[config.mk]
export PLATFORM = asap7
export DESIGN_NAME = ha_array_accumulator
export DESIGN_NICKNAME = d
export VERILOG_FILES = /design/src/rtl/ha_array_pkg.sv /design/src/rtl/ha_row_weight.sv /design/src/rtl/ha_array_accumulator.sv
export SDC_FILE = /design/constraint.sdc
export NUM_CORES = 1
export LEC_CHECK = 0
export BUFFER_PORTS_ARGS = -buffer_cell BUFx2_ASAP7_75t_R
export CORE_UTILIZATION = 40
export CORNER = TC
export CTS_CLUSTER_DIAMETER = 15
export DETAILED_ROUTE_END_ITERATION = 6
export SYNTH_ARGS = -nofsm -noshare
export SYNTH_HDL_FRONTEND = slang
export SYNTH_HIERARCHICAL = 1
export SYNTH_MINIMUM_KEEP_SIZE = 0
export SYNTH_SLANG_ARGS = --single-unit
[constraint.sdc]
# times in ps, capacitances in fF
create_clock -name clk -period 680 [get_ports clk]
set_input_delay 34 -clock clk [delete_from_list [all_inputs] [get_ports clk]]
set_output_delay 34 -clock clk [all_outputs]
set_load 1 [all_outputs]
[src/rtl/ha_array_pkg.sv]
// Shared types, constants and row arithmetic for the ha_array partial-product accumulator.
package ha_array_pkg;

    localparam int NUM_ROWS  = 4;   // partial-product rows per operation
    localparam int ROW_SHIFT = 2;   // weight step between consecutive rows
    localparam int T_W       = 9;   // width of a row's t vector
    localparam int B_W       = 7;   // width of a row's b vector
    localparam int OUT_W     = 16;  // product width
    localparam int TAG_W     = 4;   // user tag width

    localparam int RV_W  = 10;                 // unshifted row value width
    localparam int CNT_W = $clog2(NUM_ROWS);   // row counter width
    localparam int SH_W  = $clog2(OUT_W);      // shift amount width

    // One partial-product row: t bits weigh i, b bits weigh j+2.
    typedef struct packed {
        logic [T_W-1:0] t;
        logic [B_W-1:0] b;
    } row_t;

    typedef enum logic [1:0] {
        IDLE = 2'd0,
        ACC  = 2'd1,
        DONE = 2'd2
    } state_t;

    // Unshifted value of a row; 511 + 508 fits in RV_W bits, so no carry is lost.
    function automatic logic [RV_W-1:0] row_value(input logic [T_W-1:0] t,
                                                  input logic [B_W-1:0] b);
        return RV_W'(t) + (RV_W'(b) << 2);
    endfunction

endpackage

[src/rtl/ha_row_weight.sv]
// Combinational weighting of one partial-product row into its product-width contribution.
module ha_row_weight
    import ha_array_pkg::*;
(
    input  logic [T_W-1:0]   i_t,
    input  logic [B_W-1:0]   i_b,
    input  logic [CNT_W-1:0] i_k,
    output logic [OUT_W-1:0] o_contrib
);

    logic [RV_W-1:0] w_row_val;
    logic [SH_W-1:0] w_shamt;

    assign w_row_val = row_value(i_t, i_b);
    assign w_shamt   = SH_W'(i_k) * SH_W'(ROW_SHIFT);
    // Bits shifted past OUT_W are dropped: the product is defined modulo 2^OUT_W.
    assign o_contrib = OUT_W'(w_row_val) << w_shamt;

endmodule

[src/rtl/ha_array_accumulator.sv]
// Captures a set of ha_array rows, sums them one row per cycle, and hands the
// product downstream through a valid/ready port with the operation's tag.
module ha_array_accumulator
    import ha_array_pkg::*;
(
    input  logic             clk,
    input  logic             rst_n,
    input  logic             in_valid,
    output logic             in_ready,
    input  logic [TAG_W-1:0] in_tag,
    input  logic [T_W-1:0]   ha_array_0_t,
    input  logic [T_W-1:0]   ha_array_1_t,
    input  logic [T_W-1:0]   ha_array_2_t,
    input  logic [T_W-1:0]   ha_array_3_t,
    input  logic [B_W-1:0]   ha_array_0_b,
    input  logic [B_W-1:0]   ha_array_1_b,
    input  logic [B_W-1:0]   ha_array_2_b,
    input  logic [B_W-1:0]   ha_array_3_b,
    output logic             out_valid,
    input  logic             out_ready,
    output logic [OUT_W-1:0] out_product,
    output logic [TAG_W-1:0] out_tag,
    output logic             busy
);

    state_t             r_state;
    state_t             w_state_nxt;
    row_t               r_rows [NUM_ROWS];
    row_t               w_in_rows [NUM_ROWS];
    logic [CNT_W-1:0]   r_cnt;
    logic [OUT_W-1:0]   r_acc;
    logic [TAG_W-1:0]   r_tag;
    logic [OUT_W-1:0]   w_contrib;
    logic               w_accept;
    logic               w_last_row;

    assign w_in_rows[0] = '{t: ha_array_0_t, b: ha_array_0_b};
    assign w_in_rows[1] = '{t: ha_array_1_t, b: ha_array_1_b};
    assign w_in_rows[2] = '{t: ha_array_2_t, b: ha_array_2_b};
    assign w_in_rows[3] = '{t: ha_array_3_t, b: ha_array_3_b};

    assign w_accept   = in_valid && (r_state == IDLE);
    assign w_last_row = (r_cnt == CNT_W'(NUM_ROWS - 1));

    // Contribution of the row selected by the counter.
    ha_row_weight u_row_weight (
        .i_t       (r_rows[r_cnt].t),
        .i_b       (r_rows[r_cnt].b),
        .i_k       (r_cnt),
        .o_contrib (w_contrib)
    );

    // State register.
    always_ff @(posedge clk or negedge rst_n) begin
        // NOTE: non-blocking assignments so every register samples pre-edge values.
        if (!rst_n) begin
            r_state <= IDLE;
        end else begin
            r_state <= w_state_nxt;
        end
    end

    // Next-state logic: accept in IDLE, one add per cycle in ACC, hold in DONE until taken.
    always_comb begin
        // NOTE: default first so no path through the case leaves w_state_nxt unassigned (no latch).
        w_state_nxt = r_state;
        case (r_state)
            IDLE:    if (w_accept)   w_state_nxt = ACC;
            ACC:     if (w_last_row) w_state_nxt = DONE;
            DONE:    if (out_ready)  w_state_nxt = IDLE;
            default:                 w_state_nxt = IDLE;
        endcase
    end

    // Datapath: capture rows and tag on accept, then accumulate one row per ACC cycle.
    always_ff @(posedge clk or negedge rst_n) begin
        if (!rst_n) begin
            r_cnt <= '0;
            r_acc <= '0;
            r_tag <= '0;
            // NOTE: the row holding array is tiny, so it is reset too; nothing reads it outside ACC anyway.
            for (int k = 0; k < NUM_ROWS; k++) begin
                r_rows[k] <= '0;
            end
        end else begin
            case (r_state)
                IDLE: begin
                    if (w_accept) begin
                        for (int k = 0; k < NUM_ROWS; k++) begin
                            r_rows[k] <= w_in_rows[k];
                        end
                        r_tag <= in_tag;
                        r_acc <= '0;
                        r_cnt <= '0;
                    end
                end
                ACC: begin
                    r_acc <= r_acc + w_contrib;
                    r_cnt <= r_cnt + 1'b1;
                end
                default: begin
                end
            endcase
        end
    end

    assign in_ready    = (r_state == IDLE);
    assign busy        = (r_state != IDLE);
    assign out_valid   = (r_state == DONE);
    assign out_product = r_acc;
    assign out_tag     = r_tag;

endmodule

== Word-level counts from Yosys, hierarchy flattened ==
Index checks and enable logic that the tools add are counted.

* Flip-flop bits (word level): 88
* Bits of input ports: 72
* Output and inout port bits: 23

* Add/subtract/negate cells: 3
* Order comparisons: 1
* Equality and inequality tests: 6
* Shift-type cells: 1
* Multiplexer cells: 11
* Bitwise operators: 1
* Reductions and logical operators: 7

{| class="wikitable"
|+ Operators with widths
! cell !! number
|-
| $mux W16 || 3
|-
| $bmux W16 S2 || 1
|-
| $pmux W16 S2 || 1
|-
| $add A16 B16 Y16 || 1
|-
| $shl A10 B3 Y16 || 1
|-
| $add A9 B9 Y10 || 1
|-
| $mux W2 || 4
|-
| $pmux W2 S3 || 1
|-
| $eq A2 B2 Y1 const B || 2
|-
| $ne A2 B1 Y1 const B || 2
|-
| $pmux W2 S2 || 1
|-
| $reduce_and A2 Y1 || 2
|-
| $reduce_bool A2 Y1 || 2
|-
| $ge A3 B3 Y1 const B || 1
|-
| $not A2 Y3 || 1
|-
| $reduce_and A3 Y1 || 1
|-
| $add A2 B1 Y2 const B || 1
|-
| $eq A2 B1 Y1 const B || 1
|-
| $logic_not A2 Y1 || 1
|-
| $ne A2 B2 Y1 const B || 1
|-
| $logic_and A1 B1 Y1 || 1
|}

== Depth between registers and ports, before layout ==
Gate-level depths: netlist of the first run.

* Depth after elaboration: 8
* Mapped depth: 20

== Cells and area by module ==
Netlist of the first run, hierarchy kept.

{| class="wikitable"
|+ Modules (own cells, without submodules)
! module !! times used !! cells an instance !! area each (µm²) !! sequential area each (µm²)
|-
| ha_array_accumulator || 1 || 555 || 77.434 || 33.359
|-
| ha_row_weight || 1 || 94 || 10.119 || 0.000
|}

== Worst setup path after synthesis of the first run ==
OpenSTA, ideal clock, no wires.

* Path kind: reg-to-reg
* Start: reg r_cnt[1]
* End: reg r_acc[13], in the netlist out_product[13]
* Setup time: 28.3 ps
* Arrival time: 625.5 ps
* Required time: 651.7 ps
* Slack: 26.2 ps
* Stages on the path, launching flop included: 21
* Buffers on the path: 2
* Clock period less this slack: 653.8 ps
* Cell sequence: DFFASRHQNx1 -> BUFx2 -> INVx1 -> BUFx2 -> OA211x2 -> AO21x1 -> NAND2x1 -> FAx1 -> MAJx2 -> MAJx2 -> XNOR2x2 -> AO21x1 -> AO21x1 -> XNOR2x2 -> AND2x2 -> AO32x1 -> AO21x2 -> AO22x2 -> OR4x1 -> AND5x1 -> OAI22x1

* Word-level cells in the longest chain between the ends: 8

{| class="wikitable"
|+ RTL lines
! what !! line !! text
|-
| start: declaration || ha_array_accumulator.sv:30 || <nowiki>logic [CNT_W-1:0] r_cnt;</nowiki>
|-
| start signal: assignment || ha_array_accumulator.sv:99 || <nowiki>r_cnt <= r_cnt + 1'b1;</nowiki>
|-
| $not A2 Y3 (not written as such) || ha_array_accumulator.sv:47, ha_array_accumulator.sv:48 ||
|-
| $bmux W16 S2 || ha_array_accumulator.sv:47, ha_array_accumulator.sv:48 ||
|-
| $mux W16 (not written as such) (2 in series) || ha_array_accumulator.sv:48 || <nowiki>.i_b (r_rows[r_cnt].b),</nowiki>
|-
| $add A9 B9 Y10 || ha_array_pkg.sv:30 || <nowiki>return RV_W'(t) + (RV_W'(b) << 2);</nowiki>
|-
| $shl A10 B3 Y16 (*) || ha_row_weight.sv:17 || <nowiki>assign o_contrib = OUT_W'(w_row_val) << w_shamt;</nowiki>
|-
| net w_contrib[6] || ha_array_accumulator.sv:33 || <nowiki>logic [OUT_W-1:0] w_contrib;</nowiki>
|-
| $add A16 B16 Y16 (*) || ha_array_accumulator.sv:98 || <nowiki>r_acc <= r_acc + w_contrib;</nowiki>
|-
| $pmux W16 S2 (*) || ha_array_accumulator.sv:86 || <nowiki>case (r_state)</nowiki>
|-
| end signal: assignment || ha_array_accumulator.sv:98 ||
|-
| end: declaration || ha_array_accumulator.sv:31 || <nowiki>logic [OUT_W-1:0] r_acc;</nowiki>
|}

The timed path passes the listed nets; every way through them passes the cells marked *. The select of a mux whose other input is x is not followed.
A chain may end at the register's enable or synchronous reset.

== Worst setup path after layout of the first run ==
* Start: reg r_cnt[0]
* End: reg r_acc[13], in the netlist out_product[13]

Same word-level chain as after synthesis.

==> flow_metrics.py, run 1 <==
metrics = {
    "placed_design": {
        "placed_area_um2": 100,
        "place_congestion": 0.559,
        "numPortBuffers": 94,
        "dp.cells": 914,
        "dp_hpwl_mm": 1.44,
    },
    "sta": {
        "min_period_over_period_pct": 95.5,
        "tns_ps": 0,
        "relSlewSlack_pct": 39.7,
        "rsz0062_at_grt": "no",
        "tightestPinTransition_ps": 193,
        "max_freq_ghz": 1.54,
        "finalHoldViolations": 0,
        "min_period_ps": 649,
        "drv_slew": 0,
        "skew_ps": 5.20,
        "setup_viol": 0,
    },
    "min_path": {
        "hold_depth": 3,
        "hold_class": "in -> reg",
    },
    "route": {
        "dr.pass1.iters": 4,
        "via_per_inst": 6.49,
        "drc": 0,
        "wire_per_inst_um": 1.82,
        "wl_mm": 1.95,
        "drt_iter0_drc": 128,
        "antenna_left": 0,
        "dr_total_vias": 6936,
    },
    "logic_synthesis": {
        "ys_types": 38,
        "yosys.cell_count.top_type": "AO21x1",
        "synthFlopType": "DFFASRHQNx1",
        "synth_area_um2": 87.6,
        "syn_inst": 649,
        "synth_common_cells": "106 x AO21x1, 88 x DFFASRHQNx1, 77 x NOR2x1",
        "synthDominantCellAreaShare_pct": 38.1,
        "synth_seq_cells": 88,
        "yosysTopAreaCell": "DFFASRHQNx1",
        "synth_comb_area_leader": "compound AO/OA/AOI/OAI gates",
        "synthAdderAreaFrac_pct": 1.37,
        "synth-simple-area-share_pct": 21.2,
        "synthArstFlopShare_pct": 100,
        "yosys_warnings": 33,
        "postSynthAreaPerCell_um2": 0.135,
        "yosys-top-cells-area": "DFFASRHQNx1 38%, AO21x1 11%, NOR2x1 7.7%",
        "synth_xor_area_share_pct": 6.23,
        "ys_seq_area_share_pct": 38.1,
        "synth_compound_area_share_pct": 27.1,
    },
    "cts": {
        "clk_pin_slew_worst_paths_ps": 29,
        "cts_max_path_buffers": 2,
        "clk_latency_ps": 67,
        "htreeDepth": 3,
        "root_buffer": "BUFx4",
        "cts_sinks": 88,
        "cts_buffers": 9,
        "cts_tree": "built",
    },
    "critical_path": {
        "crit_fanout": 37,
        "cp.required_ps": 728,
        "cp-start-kind": "flop",
        "path_class": "reg -> reg",
        "arrival_ps": 697,
        "end_kind": "flop",
        "worstRegToRegCells": 19,
        "rrSetupSlack_ps": 31,
    },
    "cells_and_area": {
        "design_area_um2": 112,
        "n_antenna_cell": 0,
        "drive_gt1_share_pct": 43.4,
        "stdcell_count": 1069,
        "synthToLayoutAreaGrowth_pct": 28.1,
        "fin_nets": 1030,
    },
    "grt": {
        "grt_pass1_vias": 6755,
        "track_usage_pct": 8.42,
        "overflow": 0,
        "grt_pass1_wl_mm": 3.12,
        "grt_max_degree": 78,
    },
    "floorplanning": {
        "start_util_pct": 40.7,
        "num_io_pins": 95,
        "die_w_um": 16.8,
        "die-area_um2": 282,
        "num_rows": 54,
        "dieHeight_um": 16.8,
        "fp.coreArea_um2": 215,
    },
    "run": {
        "max-cap-violations": 0,
    },
    "run_status": {
        "outcome": "completed",
    },
}
worst max-delay path, stage by stage, from the launching register on:
cell	delay, ps
DFFASRHQNx1	63
BUFx6f	38
NAND2x1	13
OA211x2	36
AO21x1	30
NAND2x1	20
FAx1	28
MAJx2	37
MAJx2	29
XNOR2x2	31
AO21x1	22
AO21x1	33
XNOR2x2	42
AND2x2	21
AO32x1	29
AO21x2	30
AO22x2	35
OR4x1	41
AND5x1	29
OAI22x1	13
layout make-up:
type	instances	area (um^2)
Clock inverter	4	0.612
Timing Repair Buffer	244	18.1
Clock buffer	12	1.47
Inverter	57	2.64
Multi-Input combinational cell	468	49.0
Tap cell	108	3.15
Sequential cell	88	33.4
Tie cell	88	3.85
Fill cell	1140	103
state kept, by name, indices dropped and copies added, names as in the netlist:
signal       count
r_rows          64
out_product     16
out_tag          4
r_cnt            2
r_state          2
cell families after synthesis:
logic type / count (synthesis)
flip-flops: 88
other: 1
AND/OR/NAND/NOR: 208
buffers and inverters: 92
AO/OA/AOI/OAI: 218
XOR/XNOR: 34
adder cells (fa/ha/maj): 8
through the flow:
step	setup slack [ps]	util, %	hold slack [ps]
final	30.9	52.2	4.04
after global routing	7.80	52.2	0.454
after CTS	22.2	51.6	0.162
after detailed placement	22.5	46.5	52.7
after global placement	35.6	46.5	53.0
after floorplan	26.2	-	12.8
path summary, 6_finish.rpt:
path                                        startpoint                     endpoint
max                               r_cnt[0]$_DFFE_PN0P_  out_product[13]$_DFFE_PN0P_
min reg2reg                out_product[15]$_DFFE_PN0P_  out_product[15]$_DFFE_PN0P_
min                                    ha_array_2_b[4]       r_rows[20]$_DFFE_PN0P_
max in group asynchronous                        rst_n       r_rows[58]$_DFFE_PN0P_
min in group asynchronous                        rst_n   out_product[0]$_DFFE_PN0P_
max reg2reg                       r_cnt[0]$_DFFE_PN0P_  out_product[13]$_DFFE_PN0P_
placed cells by master, fill, tap and decap left out, drive strengths merged:
master	synthesis	final
NOR2	77	77
AO221	4	4
AND3	18	18
NAND3	2	2
FA	2	2
AOI211	3	3
BUF	35	256
XNOR2	23	23
AND5	2	2
OA21	7	7
OR3	8	8
CKINVDC	0	1
AO31	4	4
TIEHI	1	88
MAJ	6	6
INV	57	60
OA221	2	2
AO211	1	1
OA211	27	27
AOI21	6	6
OAI21	29	29
AND2	32	32
NAND2	34	34
DFFASRHQN	88	88
NOR3	2	2
AO32	11	11
AO222	1	1
OR2	31	31
AO21	107	107
XOR2	11	11
AO22	13	13
OAI22	3	3
OR4	2	2
repair_timing:
action / CTS / global route
gates resized for setup: 0 / 1
endpoints found under the hold margin: 107 / 17
endpoints found under the setup margin: 0 / 3
setup buffers: 0 / 0
hold buffers: 122 / 17
routing by layer:
metal	share of wire (%)	wire length, um	GRT usage, %
M5	3.0	58	2.20
M2	38	738	18.3
M3	53	1040	18.1
M6	0	0	0
M4	5.7	111	2.16
M7	0	0	0
Power of run 1 is left out: the tool's default activity adds up to more than one toggle a clock period on the data nets, which glitch-free logic cannot reach.
==> run 2: changes to the inputs <==
Settings changed: CAP_MARGIN set to 40, CORE_MARGIN set to 2.
==> run 2 against run 1 <==
Effect of this change: critical path depth stayed put; clock-buffer cell count stayed put; cell count stayed put; core utilization stayed put; wire length is 5.5% higher; worst setup slack worse by 16 ps; global-route usage is 1.5 points lower; maximum frequency is 2.4% lower; sequential share of layout area stayed put; non-clock buffer count stayed put; register-to-register slack worse by 16 ps; critical path type unchanged.
==> flow_metrics.py, run 2 (synthesized netlist as in run 1, its figures left out) <==
metrics = {
    "run_status": {
        "outcome": "completed",
    },
    "critical_path": {
        "path_common_cell": "AO21x1",
        "cp-startpoint": "r_cnt[0]$_DFFE_PN0P_",
        "max_stage_delay_ps": 67,
        "cp.required_ps": 743,
        "arrival_ps": 728,
        "path_class": "reg -> reg",
        "end_kind": "flop",
        "cp.depth": 19,
        "slowest_stage": "DFFASRHQNx1",
        "path_cells": "BUFx10 -> NAND2x1 -> OA211x2 -> AO21x1 -> NAND2x1 -> FAx1 -> MAJx2 -> MAJx2 -> XNOR2x2 -> AO21x1 -> AO21x1 -> XNOR2x2 -> AND2x2 -> AO32x1 -> AO21x2 -> AO22x2 -> AO22x2 -> OA211x2 -> OR3x1",
        "path_buf_inv": 1,
        "r2r-start": "r_cnt[0]$_DFFE_PN0P_",
        "cp_top_family": "compound AO/OA/AOI/OAI gates",
        "crit_fanout": 50,
        "cp-start-kind": "flop",
        "worstRegToRegCells": 19,
    },
    "sta": {
        "tns_ps": 0,
        "finalHoldViolations": 0,
        "rsz0062_at_grt": "no",
        "min_period_over_period_pct": 97.8,
        "tightestPinTransition_ps": 196,
        "min_period_ps": 665,
        "drv_slew": 0,
        "relSlewSlack_pct": 38.9,
        "max_freq_ghz": 1.50,
        "skew_ps": 4.91,
        "setup_viol": 0,
    },
    "run": {
        "max-cap-violations": 0,
    },
    "floorplanning": {
        "dieHeight_um": 18.8,
        "num_io_pins": 95,
        "die_w_um": 18.8,
        "start_util_pct": 40.7,
        "fp.coreArea_um2": 215,
        "num_rows": 54,
        "die-area_um2": 353,
    },
    "placed_design": {
        "place_congestion": 0.558,
        "dp_hpwl_mm": 1.53,
        "numPortBuffers": 94,
    },
    "route": {
        "drt_iter0_drc": 198,
        "dr.pass1.iters": 4,
        "dr_total_vias": 7015,
        "via_per_inst": 6.56,
        "drc": 0,
        "wire_per_inst_um": 1.92,
        "wl_mm": 2.05,
        "antenna_left": 0,
    },
    "cts": {
        "cts_buffers": 9,
        "htreeDepth": 3,
        "cts_max_path_buffers": 2,
        "cts_sinks": 88,
        "clk_pin_slew_worst_paths_ps": 28,
        "root_buffer": "BUFx4",
        "clk_latency_ps": 68,
        "cts_tree": "built",
    },
    "cells_and_area": {
        "final_cell_mix": "235 x BUFx2, 106 x AO21x1, 88 x DFFASRHQNx1, 88 x TIEHIx1, 77 x NOR2x1",
        "regMostFlops": "r_rows",
        "nFillCells": 1165,
        "final_common_cell": "BUFx2",
        "largest_reg_flops": 64,
        "n_antenna_cell": 0,
        "fin_nets": 1030,
        "drive_gt1_share_pct": 43.3,
        "synthToLayoutAreaGrowth_pct": 28.1,
    },
    "grt": {
        "grt_pass1_wl_mm": 3.23,
        "overflow": 0,
        "grt_pass1_vias": 6750,
        "grt_max_degree": 87,
        "track_usage_pct": 6.96,
    },
    "min_path": {
        "hold_class": "in -> async",
    },
}
## run 2: changes by cell type in the layout (fill, tap and decap cells not counted)
| cell | previous run | this run |
|---|---|---|
| BUFx3 | 9 | 7 |
| BUFx2 | 232 | 235 |
| BUFx10 | 1 | 3 |
| INVx1 | 50 | 51 |
| BUFx6f | 3 | 0 |
| INVx2 | 5 | 4 |
## run 2: layout make-up
type / count / area, um^2 / share of cell area, %
Multi-Input combinational cell: 468 / 49.0 / 43.7
Sequential cell: 88 / 33.4 / 29.7
Timing Repair Buffer: 244 / 18.2 / 16.2
Tie cell: 88 / 3.85 / 3.43
Tap cell: 108 / 3.15 / 2.81
Inverter: 57 / 2.62 / 2.34
Clock buffer: 12 / 1.47 / 1.31
Clock inverter: 4 / 0.612 / 0.546
## run 2: worst paths after layout
check,slack [ps],endpoint
max,15,out_product[11]$_DFFE_PN0P_
min,8,out_product[2]$_DFFE_PN0P_
max reg2reg,15,out_product[11]$_DFFE_PN0P_
min reg2reg,61,out_product[15]$_DFFE_PN0P_
max in group asynchronous,555,r_rows[59]$_DFFE_PN0P_
min in group clk,16,r_rows[3]$_DFFE_PN0P_
## run 2: metal layers
layer	GRT usage, %	part of all wire [%]	up-vias	wire (um)
M2	14.6	37	3901	766
M3	15.0	52	309	1070
M5	2.21	4.1	0	85
M7	0	0	-	0
M6	0	0	0	0
M1	-	-	2731	-
M4	1.97	6.6	74	136
## run 2: through the flow
step | utilization (%) | instance area [um^2] | std cells | hold WS (ps) | setup WS, ps
CTS | 51.9 | 112 | 1061 | 0.116 | 18.9
global route | 52.2 | 112 | 1069 | 7.59 | 0.822
global placement | 46.4 | 99.7 | 911 | 52.5 | 36.8
floorplan | - | 91.4 | 736 | 12.8 | 26.2
finish | 52.2 | 112 | 1069 | 8.03 | 15.0
detailed placement | 46.4 | 99.7 | 911 | 54.7 | 23.3
## run 2: repair_timing
item,CTS,global route
setup endpoints to repair,0,1
resized for setup,0,2
endpoints found under the hold margin,108,8
setup buffers,0,0
hold buffers,134,8
## run 2: worst register-to-register path, stage delays in order, from the launching register on
cell	delay, ps
DFFASRHQNx1	67
BUFx10	34
NAND2x1	35
OA211x2	37
AO21x1	30
NAND2x1	21
FAx1	28
MAJx2	37
MAJx2	29
XNOR2x2	32
AO21x1	23
AO21x1	35
XNOR2x2	42
AND2x2	21
AO32x1	29
AO21x2	30
AO22x2	35
AO22x2	32
OA211x2	39
OR3x1	28
Power of run 2 is left out for the same reason.
==> run 3: changes to the inputs <==
Settings changed: SYNTH_HIERARCHICAL 1 to unset, SYNTH_MINIMUM_KEEP_SIZE 0 to unset.
==> run 3 against run 2 <==
Effect of this change: critical endpoint is now out_product[15]$_DFFE_PN0P_; clock skew increased by 0.74 ps; flip-flop and latch count unchanged; core utilization grew 0.36 points; sequential share of layout area shrank 0.52 points; first-iteration DRC count decreased by 8.1%; maximum frequency up 0.86%; critical path depth unchanged; clock-buffer cell count is 1 lower.
==> flow_metrics.py, run 3 <==
metrics = {
    "run_status": {
        "outcome": "completed",
    },
    "sta": {
        "max_freq_ghz": 1.52,
        "drv_slew": 0,
        "min_period_ps": 659,
        "tightestPinTransition_ps": 181,
        "skew_ps": 5.65,
        "finalHoldViolations": 0,
        "min_period_over_period_pct": 97.0,
        "setup_viol": 0,
        "tns_ps": 0,
        "rsz0062_at_grt": "no",
        "setup_slack_ps": 20.6,
        "relSlewSlack_pct": 43.5,
    },
    "route": {
        "antenna_left": 0,
        "via_per_inst": 6.68,
        "dr.pass1.iters": 4,
        "drc": 0,
        "dr_total_vias": 6983,
        "wl_m4_um": 127,
        "wirelength_m2_um": 796,
        "wire_per_inst_um": 2.03,
        "drt_iter0_drc": 182,
        "wl_mm": 2.12,
        "m3WireLength_mm": 1.11,
    },
    "logic_synthesis": {
        "ys_seq_area_share_pct": 37.1,
        "ys_types": 39,
        "syn_inst": 623,
        "synthDominantCellAreaShare_pct": 37.1,
        "yosys_warnings": 1,
        "postSynthAreaPerCell_um2": 0.144,
        "yosys.cell_count.top_type": "AO21x1",
        "synthFlopType": "DFFASRHQNx1",
        "synthArstFlopShare_pct": 100,
        "synth_area_um2": 89.8,
        "synth_common_cells": "96 x AO21x1, 88 x DFFASRHQNx1, 77 x NOR2x1",
        "synth_seq_cells": 88,
        "yosys-top-cells-area": "DFFASRHQNx1 37%, AO21x1 9.4%, NOR2x1 7.5%",
        "yosysTopAreaCell": "DFFASRHQNx1",
    },
    "cells_and_area": {
        "multi_input_area_um2": 51.4,
        "n_antenna_cell": 0,
        "stdcell_count": 1046,
        "regMostFlops": "r_rows",
        "largest_reg_flops": 64,
        "final_common_cell": "BUFx2",
        "synthToLayoutAreaGrowth_pct": 27.2,
        "final_cell_mix": "236 x BUFx2, 96 x AO21x1, 88 x DFFASRHQNx1, 88 x TIEHIx1, 77 x NOR2x1",
        "fin_nets": 1011,
        "drive_gt1_share_pct": 43.6,
        "nFillCells": 1151,
        "seq_area_um2": 33.4,
    },
    "critical_path": {
        "path_class": "reg -> reg",
        "path_buf_inv": 3,
        "end_kind": "flop",
        "cp-start-kind": "flop",
        "slowest_stage": "DFFASRHQNx1",
        "cp_top_family": "compound AO/OA/AOI/OAI gates",
        "path_cells": "BUFx6f -> NAND2x1 -> OA211x2 -> OAI22x1 -> FAx1 -> BUFx3 -> NAND2x1 -> AO21x1 -> FAx1 -> FAx1 -> INVx1 -> OA31x2 -> OA31x2 -> MAJx2 -> OA211x2 -> OA31x2 -> XNOR2x2 -> OA21x2 -> OAI21x1",
        "arrival_ps": 709,
        "max_stage_delay_ps": 74,
        "cp.required_ps": 730,
        "crit_fanout": 23,
    },
    "placed_design": {
        "dp_slack_ps": 15.0,
        "dp_hpwl_mm": 1.61,
        "dp.cells": 887,
        "numPortBuffers": 94,
        "place_congestion": 0.574,
    },
    "grt": {
        "overflow": 0,
        "track_usage_pct": 6.95,
        "grt_pass1_vias": 6596,
        "grt_pass1_wl_mm": 3.32,
        "grt_max_degree": 82,
    },
    "cts": {
        "clk_pin_slew_worst_paths_ps": 31,
        "cts_max_path_buffers": 2,
        "cts_buffers": 9,
        "root_buffer": "BUFx4",
        "cts_sinks": 88,
        "cts_tree": "built",
        "clk_latency_ps": 67,
        "htreeDepth": 3,
    },
    "floorplanning": {
        "die-area_um2": 360,
        "die_w_um": 19.0,
        "dieHeight_um": 19.0,
        "start_util_pct": 41.3,
        "fp.coreArea_um2": 217,
        "num_io_pins": 95,
        "num_rows": 54,
    },
    "run": {
        "max-cap-violations": 0,
    },
    "min_path": {
        "hold_class": "in -> reg",
    },
}
run 3: cell types whose count changed after synthesis, moves of 10 or more:
cell      change
AO211x2      +20
OR2x2        -18
AOI211x1     +15
OAI21x1      -12
AO21x1       -10
XNOR2x2      -10
run 3: per-layer routing:
metal	share of wire (%)	track usage, %
M2	38	14.5
M4	6.0	1.95
M3	52	15.1
M7	0	0
M6	0	0
M5	4.1	2.15
run 3: worst register-to-register path, stage delays in order, from the launching register on:
cell and delay, ps:
DFFASRHQNx1 74, BUFx6f 34, NAND2x1 14, OA211x2 42, OAI22x1 28, FAx1 67
BUFx3 27, NAND2x1 11, AO21x1 29, FAx1 38, FAx1 28, INVx1 27
OA31x2 36, OA31x2 30, MAJx2 28, OA211x2 28, OA31x2 28, XNOR2x2 37
OA21x2 26, OAI21x1 12
run 3: what timing repair did:
item,in CTS,in global routing
resized for setup,0,0
hold endpoints to repair,104,8
setup buffers,0,1
hold buffers,133,8
endpoints found under the setup margin,0,3
run 3: cell type report:
cell class                      count  area share [%]
Clock buffer                       11            1.05
Clock inverter                      5           0.421
Inverter                           46            1.79
Multi-Input combinational cell    450            45.0
Sequential cell                    88            29.2
Tap cell                          108            2.76
Tie cell                           88            3.37
Timing Repair Buffer              250            16.4
run 3: final timing paths:
kind	slack [ps]	cells after the start	from	to
min	3	4	out_ready	r_state[1]$_DFFE_PN0P_
max	21	19	r_cnt[1]$_DFFE_PN0P_	out_product[15]$_DFFE_PN0P_
min in group asynchronous	18	4	rst_n	r_state[1]$_DFFE_PN0P_
max in group asynchronous	543	5	rst_n	r_rows[29]$_DFFE_PN0P_
min reg2reg	57	1	out_product[4]$_DFFE_PN0P_	out_product[4]$_DFFE_PN0P_
max reg2reg	21	19	r_cnt[1]$_DFFE_PN0P_	out_product[15]$_DFFE_PN0P_
run 3: stage by stage:
| stage | hold slack [ps] | util, % | instance area, um^2 |
|---|---|---|---|
| 2_1_floorplan | 12.8 | - | 93.6 |
| 3_3_place_gp | 50.8 | 47.0 | 102 |
| 3_5_place_dp | 50.7 | 47.0 | 102 |
| 4_1_cts | 0.193 | 52.2 | 113 |
| 5_1_grt | 0.157 | 52.6 | 114 |
| 6_report | 3.01 | 52.6 | 114 |
run 3: logic make-up after synthesis:
kind of cell / share of synthesized area (%)
xor gates and xnor gates: 3.21
AOI/OAI and AO/OA: 32.8
and+or+nand+nor: 18.2
buffers and inverters: 5.58
other: 0.0487
DFF: 37.1
adders and majority gates: 2.97
Power of run 3 is left out for the same reason.
